Note: the PDK is modified. The flow below ran on IHP SG13G2 with a modified .lib file, in which the cells' delays, pin capacitances and power were randomly rescaled. The results are therefore not those of the original IHP SG13G2. The other PDK files (.lef, .gds, wire RC) are unchanged.

`config.mk`:
```
export PLATFORM = ihp-sg13g2
export DESIGN_NAME = instruction_fetch_unit
export DESIGN_NICKNAME = d
export VERILOG_FILES = /design/src/rtl/instruction_fetch_unit.sv
export SDC_FILE = /design/constraint.sdc
export NUM_CORES = 1
export LEC_CHECK = 0
export ABC_CLOCK_PERIOD_IN_PS = 1310
export BUFFER_PORTS_ARGS = -buffer_cell sg13g2_buf_2
export CAP_MARGIN = 15
export CORE_MARGIN = 20
export CORE_UTILIZATION = 30
export CTS_CLUSTER_DIAMETER = 120
export DETAILED_ROUTE_END_ITERATION = 7
export LIB_FILES = /design/modified/sg13g2_stdcell_typ_1p20V_25C.lib
export SETUP_SLACK_MARGIN = 0.4
export SLEW_MARGIN = 20
export SYNTH_ARGS = -nofsm -noshare
export SYNTH_HDL_FRONTEND = slang
export SYNTH_SLANG_ARGS = --single-unit
```
`constraint.sdc`:
```
create_clock -name clk -period 1.31 [get_ports clk]
set_input_delay 0.262 -clock clk [delete_from_list [all_inputs] [get_ports clk]]
set_output_delay 0.262 -clock clk [all_outputs]
set_load 0.01 [all_outputs]
```
`src/rtl/instruction_fetch_unit.sv`:
```
// Sequential instruction fetcher feeding a small prefetch FIFO; the consumer pops
// from the head while fetch_pc walks memory, with redirect flushing the FIFO.
module instruction_fetch_unit #(
    parameter logic [31:0] RESET_PC = 32'd0,
    parameter logic [31:0] PC_STEP  = 32'd4,
    parameter int          DEPTH    = 4
) (
    input  logic                     clk,
    input  logic                     rst,
    input  logic                     fetch_en,
    output logic [31:0]              mem_address,
    input  logic [31:0]              mem_instruction,
    input  logic                     redirect,
    input  logic [31:0]              redirect_pc,
    output logic                     inst_valid,
    input  logic                     inst_ready,
    output logic [31:0]              inst_out,
    output logic [31:0]              inst_pc,
    output logic [$clog2(DEPTH):0]   buf_count,
    output logic                     dbg_state_o
);

    // Handshake: an entry transfers at a rising edge when inst_valid && inst_ready
    // and redirect is low; inst_out/inst_pc are held until that transfer happens.

    localparam int AW = $clog2(DEPTH);
    localparam int CW = AW + 1;
    localparam logic [CW-1:0] FULL = CW'(DEPTH);

    typedef enum logic {IDLE = 1'b0, RUN = 1'b1} state_t;

    state_t          state_q, state_d;
    logic [31:0]     fetch_pc_q, fetch_pc_d;
    logic [AW-1:0]   rd_ptr_q, rd_ptr_d;
    logic [AW-1:0]   wr_ptr_q, wr_ptr_d;
    logic [CW-1:0]   count_q, count_d;
    logic [31:0]     pc_mem_q  [DEPTH];
    logic [31:0]     ins_mem_q [DEPTH];
    logic            push;
    logic            pop;

    always_comb begin
        pop        = (count_q != '0) && inst_ready && !redirect;
        push       = (state_q == RUN) && !redirect && ((count_q != FULL) || pop);
        state_d    = fetch_en ? RUN : IDLE;
        fetch_pc_d = fetch_pc_q;
        rd_ptr_d   = rd_ptr_q;
        wr_ptr_d   = wr_ptr_q;
        count_d    = count_q;
        if (redirect) begin
            fetch_pc_d = redirect_pc;
            rd_ptr_d   = '0;
            wr_ptr_d   = '0;
            count_d    = '0;
        end else begin
            if (push) begin
                fetch_pc_d = fetch_pc_q + PC_STEP;
                wr_ptr_d   = wr_ptr_q + AW'(1);
            end
            if (pop) begin
                rd_ptr_d = rd_ptr_q + AW'(1);
            end
            // Simultaneous push and pop leaves occupancy unchanged.
            if (push && !pop) begin
                count_d = count_q + CW'(1);
            end else if (pop && !push) begin
                count_d = count_q - CW'(1);
            end
        end
    end

    always_ff @(posedge clk) begin
        if (!rst) begin
            state_q    <= IDLE;
            fetch_pc_q <= RESET_PC;
            rd_ptr_q   <= '0;
            wr_ptr_q   <= '0;
            count_q    <= '0;
        end else begin
            state_q    <= state_d;
            fetch_pc_q <= fetch_pc_d;
            rd_ptr_q   <= rd_ptr_d;
            wr_ptr_q   <= wr_ptr_d;
            count_q    <= count_d;
        end
    end

    // Storage needs no reset: the head is masked whenever the buffer is empty.
    always_ff @(posedge clk) begin
        if (push) begin
            pc_mem_q[wr_ptr_q]  <= fetch_pc_q;
            ins_mem_q[wr_ptr_q] <= mem_instruction;
        end
    end

    assign mem_address = fetch_pc_q;
    assign inst_valid  = (count_q != '0);
    assign inst_out    = inst_valid ? ins_mem_q[rd_ptr_q] : 32'd0;
    assign inst_pc     = inst_valid ? pc_mem_q[rd_ptr_q] : 32'd0;
    assign buf_count   = count_q;
    assign dbg_state_o = (state_q == RUN);

endmodule
```
`ihp-sg13g2_excerpts/config.mk`:
```
# Excerpt of ihp-sg13g2/config.mk
# A value set with ?= is a default, which the design's own settings replace.
export DONT_USE_CELLS += \
sg13g2_lgcp_1 \
sg13g2_sighold \
sg13g2_slgcp_1 \
sg13g2_dfrbp_2
export IO_PLACER_V ?= Metal2
export IO_PLACER_H ?= Metal3
export CORE_MARGIN ?= 17.5
export PLACE_DENSITY ?= 0.65
export MIN_ROUTING_LAYER    ?= Metal2
export MAX_ROUTING_LAYER    ?= Metal5
```
`ihp-sg13g2_excerpts/tech.lef`:
```
# Excerpt of ihp-sg13g2/lef/sg13g2_tech.lef
LAYER Metal1
  TYPE ROUTING ;
  DIRECTION HORIZONTAL ;
  PITCH 0.42 ;
  WIDTH 0.16 ;
END Metal1
LAYER Metal2
  TYPE ROUTING ;
  DIRECTION VERTICAL ;
  PITCH 0.48 ;
  WIDTH 0.20 ;
END Metal2
LAYER Metal3
  TYPE ROUTING ;
  DIRECTION HORIZONTAL ;
  PITCH 0.42 ;
  WIDTH 0.20 ;
END Metal3
LAYER Metal4
  TYPE ROUTING ;
  DIRECTION VERTICAL ;
  PITCH 0.48 ;
  WIDTH 0.20 ;
END Metal4
LAYER Metal5
  TYPE ROUTING ;
  DIRECTION HORIZONTAL ;
  PITCH 0.42 ;
  WIDTH 0.20 ;
END Metal5
# Excerpt of ihp-sg13g2/lef/sg13g2_stdcell.lef
SITE CoreSite
  CLASS CORE ;
  SIZE 0.48 BY 3.78 ;
END CoreSite
```
`ihp-sg13g2_excerpts/setRC.tcl`:
```
# Excerpt of ihp-sg13g2/setRC.tcl
# Resistance in kohm and capacitance in pF, per um of wire. Final timing uses extracted values instead.
set_layer_rc -layer Metal2 -resistance 2.53519E-03 -capacitance 1.69121E-04
set_layer_rc -layer Metal3 -resistance 1.54329E-03 -capacitance 1.82832E-04
set_layer_rc -layer Metal4 -resistance 6.31424E-04 -capacitance 1.66454E-04
set_layer_rc -layer Metal5 -resistance 6.84051E-04 -capacitance 8.57431E-05
set_wire_rc -signal -resistance 2.07259E-03 -capacitance 1.73072E-04
set_wire_rc -clock -resistance 2.48603E-03 -capacitance 1.44812E-04
```
`ihp-sg13g2_excerpts/modified/cells.lib`:
```
/* Modified .lib (not the original IHP SG13G2 values) */
/* An excerpt, not the whole library; the values are the modified ones that the flow read. Cells:
   for some kinds of gate, the type with the most total area after synthesis of the first run. Some
   cells of the worst setup path after synthesis of the first run are included. Delay tables are
   given for some arcs of that path, cut to the rows and columns near its slews and loads. Of an
   arc's conditions, only those that set its delay on the path are kept. Further tables are
   examples, with their first few index points only. Everything else is left out. */
/* /design/modified/sg13g2_stdcell_typ_1p20V_25C.lib (modified) */
library (sg13g2_stdcell_typ_1p20V_25C) {
  delay_model : table_lookup;
  capacitive_load_unit (1,pf);
  leakage_power_unit : "1pW";
  time_unit : "1ns";
  voltage_unit : "1V";
  nom_voltage : 1.2;
  power_lut_template (POWER_7x7ds1) {
    variable_1 : input_transition_time;
    variable_2 : total_output_net_capacitance;
  }
  lu_table_template (TIMING_DELAY_7x7ds1) {
    variable_1 : input_net_transition;
    variable_2 : total_output_net_capacitance;
  }
  power_lut_template (passive_POWER_7x1ds1) {
    variable_1 : input_transition_time;
  }
  cell (sg13g2_a21oi_1) {
    area : 9.072;
    cell_leakage_power : 52.6594;
    pin (Y) {
      direction : "output";
      function : "!((A1*A2)+B1)";
      max_capacitance : 0.3;
      timing () {
        related_pin : "A1";
        timing_sense : negative_unate;
        timing_type : combinational;
        cell_rise (TIMING_DELAY_7x7ds1) {
          index_1 ("0.0186, 0.0966, 0.174");
          index_2 ("0.001, 0.0234, 0.039");
          values ( \
            "0.0379973, 0.144749, 0.217676", \
            "0.0588447, 0.171041, 0.244311", \
            "0.0702566, 0.193146, 0.267349" \
          );
        }
      }
    }
    pin (A1) {
      direction : "input";
      capacitance : 0.00385782;
    }
    pin (A2) {
      direction : "input";
      capacitance : 0.00390335;
    }
    pin (B1) {
      direction : "input";
      capacitance : 0.00368421;
    }
  }
  cell (sg13g2_and2_1) {
    area : 9.072;
    cell_leakage_power : 61.9245;
    pin (X) {
      direction : "output";
      function : "(A*B)";
      max_capacitance : 0.3;
      internal_power () {
        related_pin : "B";
        rise_power (POWER_7x7ds1) {
          index_1 ("0.0186, 0.0966, 0.174");
          index_2 ("0.001, 0.0234, 0.039");
          values ( \
            "0.00826413, 0.00868977, 0.00869226", \
            "0.0080034, 0.00838443, 0.00848631", \
            "0.00795591, 0.00827352, 0.00831029" \
          );
        }
      }
    }
    pin (A) {
      direction : "input";
      capacitance : 0.00241543;
    }
    pin (B) {
      direction : "input";
      capacitance : 0.00240931;
    }
  }
  cell (sg13g2_and4_1) {
    area : 14.5152;
    pin (X) {
      direction : "output";
      function : "(A*B*C*D)";
      max_capacitance : 0.3;
      timing () {
        related_pin : "D";
        timing_sense : positive_unate;
        timing_type : combinational;
        cell_rise (TIMING_DELAY_7x7ds1) {
          index_1 ("0.0186, 0.0966");
          index_2 ("0.001, 0.0234, 0.039");
          values ( \
            "0.168999, 0.269243, 0.324331", \
            "0.202819, 0.303526, 0.35846" \
          );
        }
      }
    }
    pin (A) {
      direction : "input";
      capacitance : 0.00225128;
    }
    pin (B) {
      direction : "input";
      capacitance : 0.002371;
    }
    pin (C) {
      direction : "input";
      capacitance : 0.00236663;
    }
    pin (D) {
      direction : "input";
      capacitance : 0.00237419;
    }
  }
  cell (sg13g2_buf_2) {
    area : 9.072;
    cell_leakage_power : 99.8498;
    pin (X) {
      direction : "output";
      function : "A";
      max_capacitance : 0.6;
    }
    pin (A) {
      direction : "input";
      capacitance : 0.00235733;
    }
  }
  cell (sg13g2_buf_8) {
    area : 23.5872;
    pin (X) {
      direction : "output";
      function : "A";
      max_capacitance : 2.4;
      timing () {
        related_pin : "A";
        timing_sense : positive_unate;
        timing_type : combinational;
        cell_rise (TIMING_DELAY_7x7ds1) {
          index_1 ("0.0186, 0.0966, 0.174");
          index_2 ("0.001, 0.1872");
          values ( \
            "0.0659271, 0.151879", \
            "0.110541, 0.19788", \
            "0.139566, 0.229222" \
          );
        }
      }
    }
    pin (A) {
      direction : "input";
      capacitance : 0.0077092;
    }
  }
  cell (sg13g2_dfrbpq_1) {
    area : 48.9888;
    cell_leakage_power : 219.522;
    pin (Q) {
      direction : "output";
      function : "IQ";
      max_capacitance : 0.3;
      timing () {
        related_pin : "CLK";
        timing_sense : non_unate;
        timing_type : rising_edge;
        cell_rise (TIMING_DELAY_7x7ds1) {
          index_1 ("0.0186, 0.0966");
          index_2 ("0.001, 0.0234");
          values ( \
            "0.12036, 0.170598", \
            "0.14929, 0.199971" \
          );
        }
      }
    }
    pin (CLK) {
      direction : "input";
      capacitance : 0.00290816;
      internal_power () {
        rise_power (passive_POWER_7x1ds1) {
          index_1 ("0.0186, 0.0966");
          values ( \
            "0.0123724, 0.0119398" \
          );
        }
      }
    }
    pin (D) {
      direction : "input";
      capacitance : 0.0014906;
    }
    pin (RESET_B) {
      direction : "input";
      capacitance : 0.00534099;
    }
    ff (IQ,IQN) {
      clear : "RESET_B'";
      clocked_on : "CLK";
      next_state : "D";
    }
  }
  cell (sg13g2_inv_1) {
    area : 5.4432;
    cell_leakage_power : 39.692;
    pin (Y) {
      direction : "output";
      function : "!(A)";
      max_capacitance : 0.3;
      timing () {
        related_pin : "A";
        timing_sense : negative_unate;
        timing_type : combinational;
        cell_rise (TIMING_DELAY_7x7ds1) {
          index_1 ("0.0186, 0.0966, 0.174");
          index_2 ("0.001, 0.0234");
          values ( \
            "0.020976, 0.0865948", \
            "0.0406301, 0.129927", \
            "0.0504485, 0.164251" \
          );
        }
      }
    }
    pin (A) {
      direction : "input";
      capacitance : 0.00260938;
    }
  }
  cell (sg13g2_mux2_1) {
    area : 18.144;
    cell_leakage_power : 187.218;
    pin (X) {
      direction : "output";
      function : "(!S*A0)+(S*A1)";
      max_capacitance : 0.3;
      timing () {
        related_pin : "S";
        timing_sense : negative_unate;
        timing_type : combinational;
        when : "(A0 * !A1)";
        cell_rise (TIMING_DELAY_7x7ds1) {
          index_1 ("0.0186, 0.0966, 0.174");
          index_2 ("0.001, 0.0234");
          values ( \
            "0.116718, 0.186652", \
            "0.150352, 0.220391", \
            "0.171269, 0.241282" \
          );
        }
      }
      internal_power () {
        related_pin : "S";
        rise_power (POWER_7x7ds1) {
          index_1 ("0.0186, 0.0966, 0.174");
          index_2 ("0.001, 0.0234, 0.039");
          values ( \
            "0.00980291, 0.010214, 0.0102437", \
            "0.00970426, 0.0100945, 0.0101575", \
            "0.00967057, 0.00998431, 0.0100508" \
          );
        }
      }
    }
    pin (A0) {
      direction : "input";
      capacitance : 0.00280836;
    }
    pin (A1) {
      direction : "input";
      capacitance : 0.00291346;
    }
    pin (S) {
      direction : "input";
      capacitance : 0.00510081;
    }
  }
  cell (sg13g2_nand3_1) {
    area : 9.072;
    cell_leakage_power : 57.542;
    pin (Y) {
      direction : "output";
      function : "!(A*B*C)";
      max_capacitance : 0.3;
    }
    pin (A) {
      direction : "input";
      capacitance : 0.00348452;
    }
    pin (B) {
      direction : "input";
      capacitance : 0.00364148;
    }
    pin (C) {
      direction : "input";
      capacitance : 0.0036048;
    }
  }
  cell (sg13g2_nand4_1) {
    area : 10.8864;
    pin (Y) {
      direction : "output";
      function : "!(A*B*C*D)";
      max_capacitance : 0.3;
      timing () {
        related_pin : "B";
        timing_sense : negative_unate;
        timing_type : combinational;
        cell_fall (TIMING_DELAY_7x7ds1) {
          index_1 ("0.0186, 0.0966, 0.174");
          index_2 ("0.001, 0.0234, 0.039");
          values ( \
            "0.0569786, 0.199358, 0.297226", \
            "0.0776836, 0.22498, 0.323327", \
            "0.0924288, 0.249276, 0.348346" \
          );
        }
      }
    }
    pin (A) {
      direction : "input";
      capacitance : 0.00347395;
    }
    pin (B) {
      direction : "input";
      capacitance : 0.00364251;
    }
    pin (C) {
      direction : "input";
      capacitance : 0.00366517;
    }
    pin (D) {
      direction : "input";
      capacitance : 0.0036292;
    }
  }
  cell (sg13g2_nor3_1) {
    area : 9.072;
    cell_leakage_power : 66.5589;
    pin (Y) {
      direction : "output";
      function : "!(A+B+C)";
      max_capacitance : 0.3;
      timing () {
        related_pin : "A";
        timing_sense : negative_unate;
        timing_type : combinational;
        cell_rise (TIMING_DELAY_7x7ds1) {
          index_1 ("0.0186, 0.0966");
          index_2 ("0.001, 0.0234");
          values ( \
            "0.0522013, 0.187409", \
            "0.0695912, 0.206029" \
          );
        }
      }
    }
    pin (A) {
      direction : "input";
      capacitance : 0.00264966;
    }
    pin (B) {
      direction : "input";
      capacitance : 0.00265959;
    }
    pin (C) {
      direction : "input";
      capacitance : 0.00255091;
    }
  }
  cell (sg13g2_o21ai_1) {
    area : 9.072;
    cell_leakage_power : 73.4512;
    pin (Y) {
      direction : "output";
      function : "!((A1+A2)*B1)";
      max_capacitance : 0.3;
      timing () {
        related_pin : "A1";
        timing_sense : negative_unate;
        timing_type : combinational;
        cell_rise (TIMING_DELAY_7x7ds1) {
          index_1 ("0.0186, 0.0966");
          index_2 ("0.001, 0.0234, 0.039");
          values ( \
            "0.0588205, 0.196792, 0.291266", \
            "0.0839065, 0.225308, 0.320031" \
          );
        }
      }
    }
    pin (A1) {
      direction : "input";
      capacitance : 0.00293325;
    }
    pin (A2) {
      direction : "input";
      capacitance : 0.00290632;
    }
    pin (B1) {
      direction : "input";
      capacitance : 0.00279238;
    }
  }
  cell (sg13g2_or3_1) {
    area : 12.7008;
    cell_leakage_power : 62.1807;
    pin (X) {
      direction : "output";
      function : "(A+B+C)";
      max_capacitance : 0.3;
      timing () {
        related_pin : "C";
        timing_sense : positive_unate;
        timing_type : combinational;
        cell_fall (TIMING_DELAY_7x7ds1) {
          index_1 ("0.0186, 0.0966");
          index_2 ("0.001, 0.0234");
          values ( \
            "0.110387, 0.183613", \
            "0.138479, 0.212342" \
          );
        }
      }
    }
    pin (A) {
      direction : "input";
      capacitance : 0.00311308;
    }
    pin (B) {
      direction : "input";
      capacitance : 0.00303316;
    }
    pin (C) {
      direction : "input";
      capacitance : 0.0028837;
    }
  }
  cell (sg13g2_tiehi) {
    area : 7.2576;
    cell_leakage_power : 28.4524;
    pin (L_HI) {
      direction : "output";
      function : "1";
    }
  }
  cell (sg13g2_xnor2_1) {
    area : 14.5152;
    cell_leakage_power : 144.128;
    pin (Y) {
      direction : "output";
      function : "!(A^B)";
      max_capacitance : 0.3;
      timing () {
        related_pin : "A";
        timing_sense : non_unate;
        timing_type : combinational;
        cell_rise (TIMING_DELAY_7x7ds1) {
          index_1 ("0.0186, 0.0966, 0.174");
          index_2 ("0.001, 0.0234");
          values ( \
            "0.0473246, 0.162181", \
            "0.0712859, 0.190167", \
            "0.0861711, 0.214339" \
          );
        }
      }
    }
    pin (A) {
      direction : "input";
      capacitance : 0.00702724;
    }
    pin (B) {
      direction : "input";
      capacitance : 0.00636039;
    }
  }
}
```
# results with the modified .lib
Use of the excerpt's cells after synthesis of the first run
cells by type
  library cell                   count  total area (um2)
  dfrbpq_1                       298    14,598.7
  mux2_1                         256    4,644.9
  and2_1                         71     644.1
  buf_2                          39     353.8
  buf_8                          15     353.8
  o21ai_1                        37     335.7
  nand3_1                        26     235.9
  a21oi_1                        23     208.7
  xnor2_1                        14     203.2
  nor3_1                         15     136.1
  nand4_1                        12     130.6
  and4_1                         5      72.6
  or3_1                          4      50.8
  inv_1                          7      38.1
  tiehi                          1      7.3
  types not in the excerpt (17)  214    3,846.5
  total                          1,037  25,860.6

Worst setup path after synthesis of the first run, arc by arc
OpenSTA, ideal clock, no wires.

start of the path
  kind = flip-flop to flip-flop
  clock arrival at the launching flip-flop = 0.0000 ns

arcs
  library cell  timing arc  edges         input transition (ns)  load capacitance (pF)  cell delay (ns)  arrival at the output (ns)
  dfrbpq_1      CLK to Q    rise to rise  0.0000                 0.0178                 0.1512           0.1512
  buf_8         A to X      rise to rise  0.0630                 0.0210                 0.1006           0.2518
  and4_1        D to X      rise to rise  0.0307                 0.0035                 0.1853           0.4371
  buf_4         A to X      rise to rise  0.0493                 0.0188                 0.1202           0.5573
  nand4_1       B to Y      rise to fall  0.0439                 0.0032                 0.0778           0.6351
  buf_4         A to X      fall to fall  0.0639                 0.0236                 0.1180           0.7531
  or3_1         C to X      fall to fall  0.0403                 0.0032                 0.1254           0.8785
  buf_4         A to X      fall to fall  0.0343                 0.0174                 0.0960           0.9744
  mux2_1        S to X      fall to rise  0.0340                 0.0038                 0.1320           1.1064
  nand4_1       B to Y      rise to fall  0.0357                 0.0015                 0.0647           1.1711

end of the path
  data arrival time = 1.1711 ns
  required time = 1.2117 ns
  slack = 0.0406 ns

# results with the modified .lib
==> results.txt, run 1 <==
Mapped cell area: 25900 um^2
Final Setup Violations: 65
DR pass1 iterations: 5
Total Nets Final: 1796
Pwr Density: 660 nW/um^2
Clock transition at path regs: 30 ps
Unrepaired setup endpoints after global routing: yes
WS Path Type: flop to primary output
Tightest Pin Transition: 260 ps
Rel. slew slack: 89.6%
Number of CTS-inserted buffers: 48
Final GP Congestion: 0.514
Critical path's largest stage delay: 250 ps
Final min period: 1470 ps
Max-fanout violation count: 0
PortBufs: 169
Design area: 37400 um^2
Diode count: 0
Chip height: 334 um
Fill count: 4670
DRT iter0 DRCs: 442
Max Freq: 679 MHz
Sink Count: 298
Number of synthesized register bits: 298
Vias/cell: 5.64
Crit path buffers/inverters: 3
Post-route DRC: 0
Ys Warns: 1
Max-cap violations: 0
Routed WL per cell: 32.9 um
Detailed placement HPWL: 41000 um
Skew-Pair Late Insertion Delay: 320 ps
Tapcells: 0
Clock tree from TritonCTS: done
First-pass GRT wire length: 83800 um
Vias in the first global route: 10748
Mean post-synth cell area: 24.9 um^2
Via count: 9756
Core area: 84300 um^2
Clock Path Buffers: 3
Pin count of the biggest net entering global routing: 9
Final worst slack: -163 ps
Area of the die: 111000 um^2
Total power draw: 24.7 mW
Critical path's top delay family: buffers and inverters
Final hold violations: 0
Clock Tree Root: buf_16
Tcrit/Tclk final: 112%
Run status: complete, but fails checks
Crit Path Max Fanout: 7
Routed Antenna Nets: 0
Die Wd: 334 um
Share of cells above drive strength 1: 27.3%
Final non-filler cell total: 1730
Peak supply drop: 0.0114 V
Cells after synthesis: 1037
Crit path cell chain: buf_16, buf_2, mux4_1, and2_2, buf_2
Most used cell, CP: buf_2
Failing checks: setup timing
Area grow syn2layout: 44.8%
Row cnt: 76
# IOs: 170
Initial antenna violation count: 0
Crit end category: primary output
Placed Area: 30800 um^2
Worst slack at placement: -95.2 ps
Crit path DAT: 1210 ps
Crit-path slowest cell: mux4_1
Cell variety after synth: 32
Worst path required time: 1050 ps
Final Skew: 11.1 ps
Initial Util: 30.7%
Crit path launch type: flop
Post-synthesis sequential area ratio: 56.5%
Total GRT Usage: 6.59%
Final wirelength: 56900 um
Remaining Overflow, GRT: 0
Hold WC Path Type: primary input to flop
LEAKAGE: 1650 nW
H-tree depth: 3
Slew Viols, Final: 0
Most used DFF post-synth: dfrbpq_1
Dpl cells: 1550
-- kinds of logic after synthesis --
family / share of synthesized area (%)
compound gates: 2.27
xor+xnor: 1.12
buf+inv: 4.90
flops: 56.5
mux: 27.4
other cells: 0.0281
simple gates: 7.84
-- synthesized netlist by cell type (all sizes together), types with 14 or more instances --
| master | number | area (um^2) |
|---|---|---|
| mux2 | 256 | 4640 |
| buf | 111 | 1230 |
| nand3 | 26 | 236 |
| o21ai | 37 | 336 |
| nor3 | 15 | 136 |
| a21oi | 25 | 238 |
| nor2 | 15 | 109 |
| xnor2 | 14 | 203 |
| dfrbpq | 298 | 14600 |
| mux4 | 64 | 2440 |
| and2 | 71 | 644 |
| nand2 | 31 | 225 |
-- report_power, final --
group	switching (mW)	total, mW	internal [mW]
Combinational	0.677	1.75	1.07
Sequential	0.219	14.9	14.6
Clock	2.84	8.09	5.25
Total	3.74	24.7	21.0
-- flip-flops by register name, indices dropped and copies added, names as in the netlist, named ones only --
register / count
rd_ptr_q: 2
pc_mem_q: 128
ins_mem_q: 128
dbg_state_o: 1
mem_address: 32
wr_ptr_q: 2
buf_count: 3
-- timing repair --
| action | 4_1_cts | 5_1_grt |
|---|---|---|
| pin swaps | 59 | 36 |
| setup endpoints to repair | 387 | 395 |
| setup buffers | 104 | 23 |
| hold endpoints to repair | 0 | 0 |
| gates resized for setup | 327 | 32 |
| hold buffers | 0 | 0 |
-- cell type report --
class                      count  area (um^2)  share of cell area, %
sequential                   298        14700                   39.2
clock buffer                  51         2250                   6.01
clock inverter                 2         36.3                 0.0969
timing repair buffer         454         8090                   21.6
inverter                       7         38.1                  0.102
multi-input combinational    620        10200                   27.2
tie                          298         2160                   5.78
-- final timing paths --
kind	startpoint	to	slack, ps	cells past startpoint
max	flop	inst_pc[14]	-160	5
max reg2reg	buf_count[1]	mem_address[20]	20	9
min reg2reg	pc_mem_q[2][14]	pc_mem_q[2][14]	230	2
min	fetch_en	dbg_state_o	110	2
-- placed cells by master (no fill, tap or decap), types with 12 or more instances in the layout --
| master | Yosys | final |
|---|---|---|
| a21oi_1 | 23 | 22 |
| and2_1 | 71 | 60 |
| buf_1 | 42 | 113 |
| buf_16 | 0 | 117 |
| buf_2 | 39 | 155 |
| buf_8 | 15 | 118 |
| dfrbpq_1 | 298 | 263 |
| dfrbpq_2 | 0 | 35 |
| mux2_1 | 256 | 256 |
| mux4_1 | 64 | 64 |
| nand2_1 | 31 | 27 |
| nand3_1 | 26 | 26 |
| nand4_1 | 12 | 12 |
| nor2_1 | 15 | 13 |
| o21ai_1 | 37 | 37 |
| tiehi | 1 | 298 |
| xnor2_1 | 14 | 14 |
-- layer usage --
metal / track usage, % / vias up / share of wire [%] / routed length, um
Metal5: 0 / - / 0 / 0
Metal4: 0.118 / 0 / 2.0 / 1120
Metal3: 11.1 / 149 / 45 / 25800
Metal2: 15.6 / 4476 / 53 / 30000
Metal1: - / 5131 / - / -
-- per-stage QoR --
| step | util [%] | TNS, ps | hold slack (ps) |
|---|---|---|---|
| 6_report | 44.4 | -7170 | 113 |
| 5_1_grt | 44.4 | -16660 | 44.0 |
| 4_1_cts | 43.8 | -13290 | 55.9 |
| 3_5_place_dp | 36.5 | -8020 | 219 |
| 3_3_place_gp | 36.5 | -6130 | 212 |
| 2_1_floorplan | - | 0 | 203 |
No activity file was read; power rests on OpenSTA's default activity.
==> inputs of run 2 (changes only) <==
--- a/config.mk
+++ b/config.mk
@@ -13,6 +13,8 @@
 export CTS_CLUSTER_DIAMETER = 120
 export DETAILED_ROUTE_END_ITERATION = 7
 export LIB_FILES = /design/modified/sg13g2_stdcell_typ_1p20V_25C.lib
+export MAX_ROUTING_LAYER = Metal4
+export REMOVE_ABC_BUFFERS = 1
 export SETUP_SLACK_MARGIN = 0.4
 export SLEW_MARGIN = 20
 export SYNTH_ARGS = -nofsm -noshare
# results with the modified .lib
==> run 2 against run 1 <==
Compared with the run above: the run still ends with setup timing unresolved; critical path depth did not move; core utilization fell by 0.78 points; sequential power barely moved; final area fell by 1.8%; count of clock-buffer cells in the layout fell by 2; total power fell by 0.87%; clock skew fell by 3.2 ps; sequential cell count did not move; register-to-register slack got worse by 30 ps; combinational power fell by 4%; worst hold slack barely moved; critical path type unchanged.
==> results.txt, run 2 (synthesis results as in run 1) <==
Total GRT Usage: 8.90% (was 6.59%)
Max-cap violations: 0 (unchanged)
R2r setup slk: -10 ps (was 20 ps)
Max Freq: 645 MHz (was 679 MHz)
Skew-Pair Late Insertion Delay: 320 ps (about the same)
Critical path's top delay family: buffers and inverters (unchanged)
Number of CTS-inserted buffers: 47 (was 48)
Post-CTS Hold Fix Bufs: 0 (unchanged)
Clock tree from TritonCTS: done (unchanged)
DR pass1 iterations: 4 (was 5)
Crit end category: primary output (unchanged)
Row cnt: 76 (unchanged)
Rel. slew slack: 88.4% (was 89.6%)
Metal4 wire len: 476 um (was 1120 um)
# IOs: 170 (unchanged)
Tapcells: 0 (unchanged)
WS Path Type: flop to primary output (unchanged)
Metal3 wire length: 25400 um (was 25800 um)
Routed WL per cell: 32.6 um (was 32.9 um)
Critical R2R Launch: mem_address[11] (was buf_count[1])
H-tree depth: 3 (unchanged)
Post-route DRC: 0 (unchanged)
Routed Antenna Nets: 0 (unchanged)
Final min period: 1550 ps (was 1470 ps)
Failing checks: setup timing (unchanged)
Total Nets Final: 1777 (was 1796)
Worst path required time: 1050 ps (about the same)
Clock Path Buffers: 3 (unchanged)
Final Skew: 7.86 ps (was 11.1 ps)
Final hold violations: 0 (unchanged)
Crit path launch type: flop (unchanged)
Final Setup Violations: 67 (was 65)
Core Util, Final: 43.7% (was 44.4%)
Crit Path Max Fanout: 8 (was 7)
Sink Count: 298 (unchanged)
Detailed placement HPWL: 41100 um (was 41000 um)
Final wirelength: 55700 um (was 56900 um)
Diode count: 0 (unchanged)
Max-fanout violation count: 0 (unchanged)
Pwr Density: 666 nW/um^2 (was 660 nW/um^2)
DRT iter0 DRCs: 348 (was 442)
Crit path cell chain: buf_16, buf_16, mux4_1, and2_1, buf_2 (was buf_16, buf_2, mux4_1, and2_2, buf_2)
Crit-path slowest cell: mux4_1 (unchanged)
Area grow syn2layout: 42.2% (was 44.8%)
LEAKAGE: 1670 nW (was 1650 nW)
Reg-to-Reg End: mem_address[30] (was mem_address[20])
R2R cell count: 6 (was 9)
Hold WC Path Type: primary input to flop (unchanged)
Vias in the first global route: 10533 (was 10748)
Vias/cell: 5.54 (was 5.64)
Final worst slack: -240 ps (was -163 ps)
Area of the die: 111000 um^2 (unchanged)
Initial Util: 30.7% (unchanged)
Commonest non-fill, non-tap cells in the layout: 298 x tiehi, 275 x dfrbpq_1, 256 x mux2_1 (was 298 x tiehi, 263 x dfrbpq_1, 256 x mux2_1)
Via count: 9475 (was 9756)
Final GP Congestion: 0.668 (was 0.514)
Peak supply drop: 0.00961 V (was 0.0114 V)
Crit path DAT: 1290 ps (was 1210 ps)
Tcrit/Tclk final: 118% (was 112%)
Crit path buffers/inverters: 3 (unchanged)
Critical path capture point: inst_out[29] (was inst_pc[14])
Clock Tree Root: buf_16 (unchanged)
PortBufs: 169 (unchanged)
Initial antenna violation count: 0 (unchanged)
Run status: complete, but fails checks (unchanged)
Die Wd: 334 um (unchanged)
Levels on crit path: 5 (unchanged)
Commonest non-fill, non-tap cell in the layout: tiehi (unchanged)
Share of cells above drive strength 1: 26.2% (was 27.3%)
Most used cell, CP: buf_16 (was buf_2)
Critical path's largest stage delay: 260 ps (was 250 ps)
First-pass GRT wire length: 81900 um (was 83800 um)
Wl on Metal2: 29900 um (was 30000 um)
Slew Viols, Final: 0 (unchanged)
Tightest Pin Transition: 291 ps (was 260 ps)
Chip height: 334 um (unchanged)
Clock transition at path regs: 30 ps (about the same)
Total power draw: 24.5 mW (was 24.7 mW)
Unrepaired setup endpoints after global routing: yes (unchanged)
Pin count of the biggest net entering global routing: 9 (unchanged)
Remaining Overflow, GRT: 0 (unchanged)
Core area: 84300 um^2 (unchanged)
[run 2: cell types whose count changed in the layout (fill, tap and decap cells not counted), moves of 6 or more]
cell / change
buf_16: -9
buf_2: +8
buf_8: -10
buf_1: -15
buf_4: +6
dfrbpq_1: +12
dfrbpq_2: -12
[run 2: through the flow]
stage | cell area, um^2 | TNS, ps | hold slack (ps) | std cells | setup slack, ps
after floorplan | 26800 | -368410 | 203 | 1223 | -1670
after detailed placement | 30800 | -4410 | 216 | 1568 | -107
after CTS | 35500 | -16710 | 75.0 | 1670 | -299
final | 36800 | -12450 | 113 | 1709 | -240
after global placement | 30800 | -2690 | 213 | 1568 | -74.6
after global routing | 36800 | -20420 | 82.9 | 1709 | -366
[run 2: power by group]
| group | switching [mW] | internal [mW] |
|---|---|---|
| Clock | 2.76 | 5.18 |
| Combinational | 0.647 | 1.03 |
| Sequential | 0.227 | 14.6 |
| Total | 3.64 | 20.8 |
[run 2: per-layer routing]
metal / track usage (%) / share of wire, % / vias up
Metal5: - / 0 / -
Metal4: 0.0266 / 0.85 / 0
Metal3: 10.9 / 46 / 91
Metal2: 15.2 / 54 / 4298
Metal1: - / - / 5086
[run 2: tightest hold or removal path: stages]
cell and delay (ps):
buf_2 70, nand3_1 30, o21ai_1 30
[run 2: worst min-delay path by stage]
stage / start / endpoint / slack, ps / depth (start not counted)
floorplan: pc_mem_q[2][14] / pc_mem_q[2][14] / 200 / 2
global placement: pc_mem_q[3][23] / pc_mem_q[3][23] / 210 / 2
detailed placement: pc_mem_q[3][28] / pc_mem_q[3][28] / 220 / 2
CTS: redirect_pc[7] / mem_address[7] / 70 / 3
global route: redirect_pc[7] / mem_address[7] / 80 / 3
finish: redirect_pc[7] / mem_address[7] / 110 / 3
[run 2: timing repair]
action | in CTS | in global routing
gates resized for setup | 240 | 80
setup buffers | 52 | 39
setup endpoints to repair | 381 | 390
pin swaps | 47 | 21
[run 2: cell type report]
| class | count | area, um^2 |
|---|---|---|
| fillers | 4696 | 47500 |
| clock inverters | 1 | 18.1 |
| flip-flops and latches | 298 | 14600 |
| tie cells | 298 | 2160 |
| multi-input cells | 620 | 10200 |
| inverters | 7 | 38.1 |
| clock buffers | 49 | 2220 |
| repair buffers | 436 | 7530 |
==> inputs of run 3 (changes only) <==
--- a/config.mk
+++ b/config.mk
@@ -5,10 +5,9 @@
 export SDC_FILE = /design/constraint.sdc
 export NUM_CORES = 1
 export LEC_CHECK = 0
-export ABC_CLOCK_PERIOD_IN_PS = 1310
+export ABC_CLOCK_PERIOD_IN_PS = 1300
 export BUFFER_PORTS_ARGS = -buffer_cell sg13g2_buf_2
 export CAP_MARGIN = 15
-export CORE_MARGIN = 20
 export CORE_UTILIZATION = 30
 export CTS_CLUSTER_DIAMETER = 120
 export DETAILED_ROUTE_END_ITERATION = 7
==> constraint.sdc (replaced) <==
create_clock -name clk -period 1.3 [get_ports clk]
set_input_delay 0.26 -clock clk [delete_from_list [all_inputs] [get_ports clk]]
set_output_delay 0.26 -clock clk [all_outputs]
set_load 0.01 [all_outputs]
# results with the modified .lib
==> run 3 against run 2 <==
Compared with the run above: the run still ends with setup timing unresolved; largest power group unchanged; via count grew 3.0%; clock power is 2% higher; final cell count up 3.8%; total power grew 1.8%; critical endpoint is now inst_pc[23].
==> results.txt, run 3 (synthesis results as in run 1) <==
Area grow syn2layout: 49.1% (was 42.2%)
Placed Area: 30900 um^2 (was 30800 um^2)
Worst path required time: 1040 ps (was 1050 ps)
DR pass1 iterations: 4 (unchanged)
Total Nets Final: 1839 (was 1777)
# IOs: 170 (unchanged)
Share of cells above drive strength 1: 28.6% (was 26.2%)
Area of the die: 108000 um^2 (was 111000 um^2)
Row cnt: 77 (was 76)
Metal3 Use GR: 11.3% (was 10.9%)
GR Util Metal2: 15.4% (was 15.2%)
Final wirelength: 57100 um (was 55700 um)
Design area: 38600 um^2 (was 36800 um^2)
Rel. slew slack: 86.4% (was 88.4%)
LEAKAGE: 1670 nW (about the same)
Remaining Overflow, GRT: 0 (unchanged)
Pin count of the biggest net entering global routing: 9 (unchanged)
Setup_tns: -10920 ps (was -12450 ps)
WS Path Type: flop to primary output (unchanged)
Post-route DRC: 0 (unchanged)
Tightest Pin Transition: 341 ps (was 291 ps)
Hold WC Path Type: primary input to flop (unchanged)
Total GRT Usage: 9.17% (was 8.90%)
Max-cap violations: 0 (unchanged)
Crit path DAT: 1260 ps (was 1290 ps)
Pwr Density: 647 nW/um^2 (was 666 nW/um^2)
Final Skew: 12.5 ps (was 7.86 ps)
Slew Viols, Final: 0 (unchanged)
Multi-input gate area: 10200 um^2 (about the same)
Critical path's largest stage delay: 260 ps (about the same)
Final GP Congestion: 0.648 (was 0.668)
Commonest non-fill, non-tap cell in the layout: tiehi (unchanged)
Worst slack at placement: -94.3 ps (was -107 ps)
Diode count: 0 (unchanged)
Crit path launch type: flop (unchanged)
Final hold violations: 0 (unchanged)
PortBufs: 169 (unchanged)
Core area: 85400 um^2 (was 84300 um^2)
Fill count: 4665 (was 4696)
Clock transition at path regs: 30 ps (about the same)
Vias/cell: 5.50 (was 5.54)
Initial Util: 30.3% (was 30.7%)
Clock Path Buffers: 3 (unchanged)
Peak supply drop: 0.00984 V (was 0.00961 V)
Skew-Pair Late Insertion Delay: 320 ps (about the same)
Die Wd: 329 um (was 334 um)
Most used cell, CP: buf_16 (unchanged)
Crit-path slowest cell: mux4_1 (unchanged)
Seq. cell area: 14700 um^2 (was 14600 um^2)
Max-fanout violation count: 0 (unchanged)
Tcrit/Tclk final: 117%
Via count: 9763 (was 9475)
Chip height: 329 um (was 334 um)
Min Hold Slack: 101 ps (was 113 ps)
Metal4 usage: 0.208% (was 0.0266%)
Initial antenna violation count: 0 (unchanged)
Number of CTS-inserted buffers: 48 (was 47)
Crit end category: primary output (unchanged)
Final worst slack: -223 ps (was -240 ps)
Run status: complete, but fails checks (unchanged)
Clock tree from TritonCTS: done (unchanged)
Failing checks: setup timing (unchanged)
Sink Count: 298 (unchanged)
Unrepaired setup endpoints after global routing: yes (unchanged)
Commonest non-fill, non-tap cells in the layout: 298 x tiehi, 262 x dfrbpq_1, 256 x mux2_1 (was 298 x tiehi, 275 x dfrbpq_1, 256 x mux2_1)
H-tree depth: 3 (unchanged)
Crit Path Max Fanout: 8 (unchanged)
DRT iter0 DRCs: 348 (unchanged)
Routed Antenna Nets: 0 (unchanged)
Final min period: 1520 ps
Vias in the first global route: 10760 (was 10533)
First-pass GRT wire length: 82400 um (was 81900 um)
Clock Tree Root: buf_16 (unchanged)
Routed WL per cell: 32.2 um (was 32.6 um)
GR peak layer: Metal2 (unchanged)
Crit path cell chain: buf_16, buf_16, mux4_1, and2_1, buf_2 (unchanged)
Max Freq: 657 MHz
Detailed placement HPWL: 40600 um (was 41100 um)
Tapcells: 0 (unchanged)
Final Setup Violations: 65 (was 67)
## run 3: per-stage QoR
step	power (mW)	cells	util, %
2_1_floorplan	16.0	1223	-
3_3_place_gp	16.5	1563	36.2
3_5_place_dp	16.5	1563	36.2
4_1_cts	24.9	1724	43.5
5_1_grt	25.5	1774	45.2
6_report	24.9	1774	45.2
## run 3: per-layer routing
layer,wire (um),vias up
Metal1,-,5216
Metal4,1560,0
Metal2,29600,4409
Metal5,0,-
Metal3,25900,138
## run 3: timing repair
action	in CTS	in global routing
endpoints found under the setup margin	391	393
hold buffers	0	0
pin swaps	68	46
hold endpoints to repair	0	0
gates resized for setup	326	114
setup buffers	107	50
## run 3: where the power goes
part	switching [mW]	total (mW)	internal, mW
logic	0.701	1.84	1.14
registers	0.228	15.0	14.8
clock network	2.85	8.11	5.26
total	3.78	24.9	21.2
## run 3: area by class of cell
class | instances | share of cell area, %
tie | 298 | 5.61
inverter | 7 | 0.0988
timing repair buffer | 497 | 23.8
multi-input combinational | 620 | 26.5
clock buffer | 50 | 5.80
clock inverter | 4 | 0.104
sequential | 298 | 38.0
## run 3: worst max-delay path: cells and delay by family (launching register included)
kind	cells	cell delay [ps]
buf+inv	3	350
mux	1	260
simple gates	1	110
flops	1	220
## run 3: path summary, 6_finish.rpt
kind                                        end             from  depth (start not counted)  slack, ps
worst max-delay path                inst_pc[23]             flop                          5       -220
worst min-delay path             mem_address[7]   redirect_pc[7]                          3        100
worst max register to register  pc_mem_q[2][29]     buf_count[2]                         10         30
worst min register to register  pc_mem_q[3][14]  pc_mem_q[3][14]                          2        230
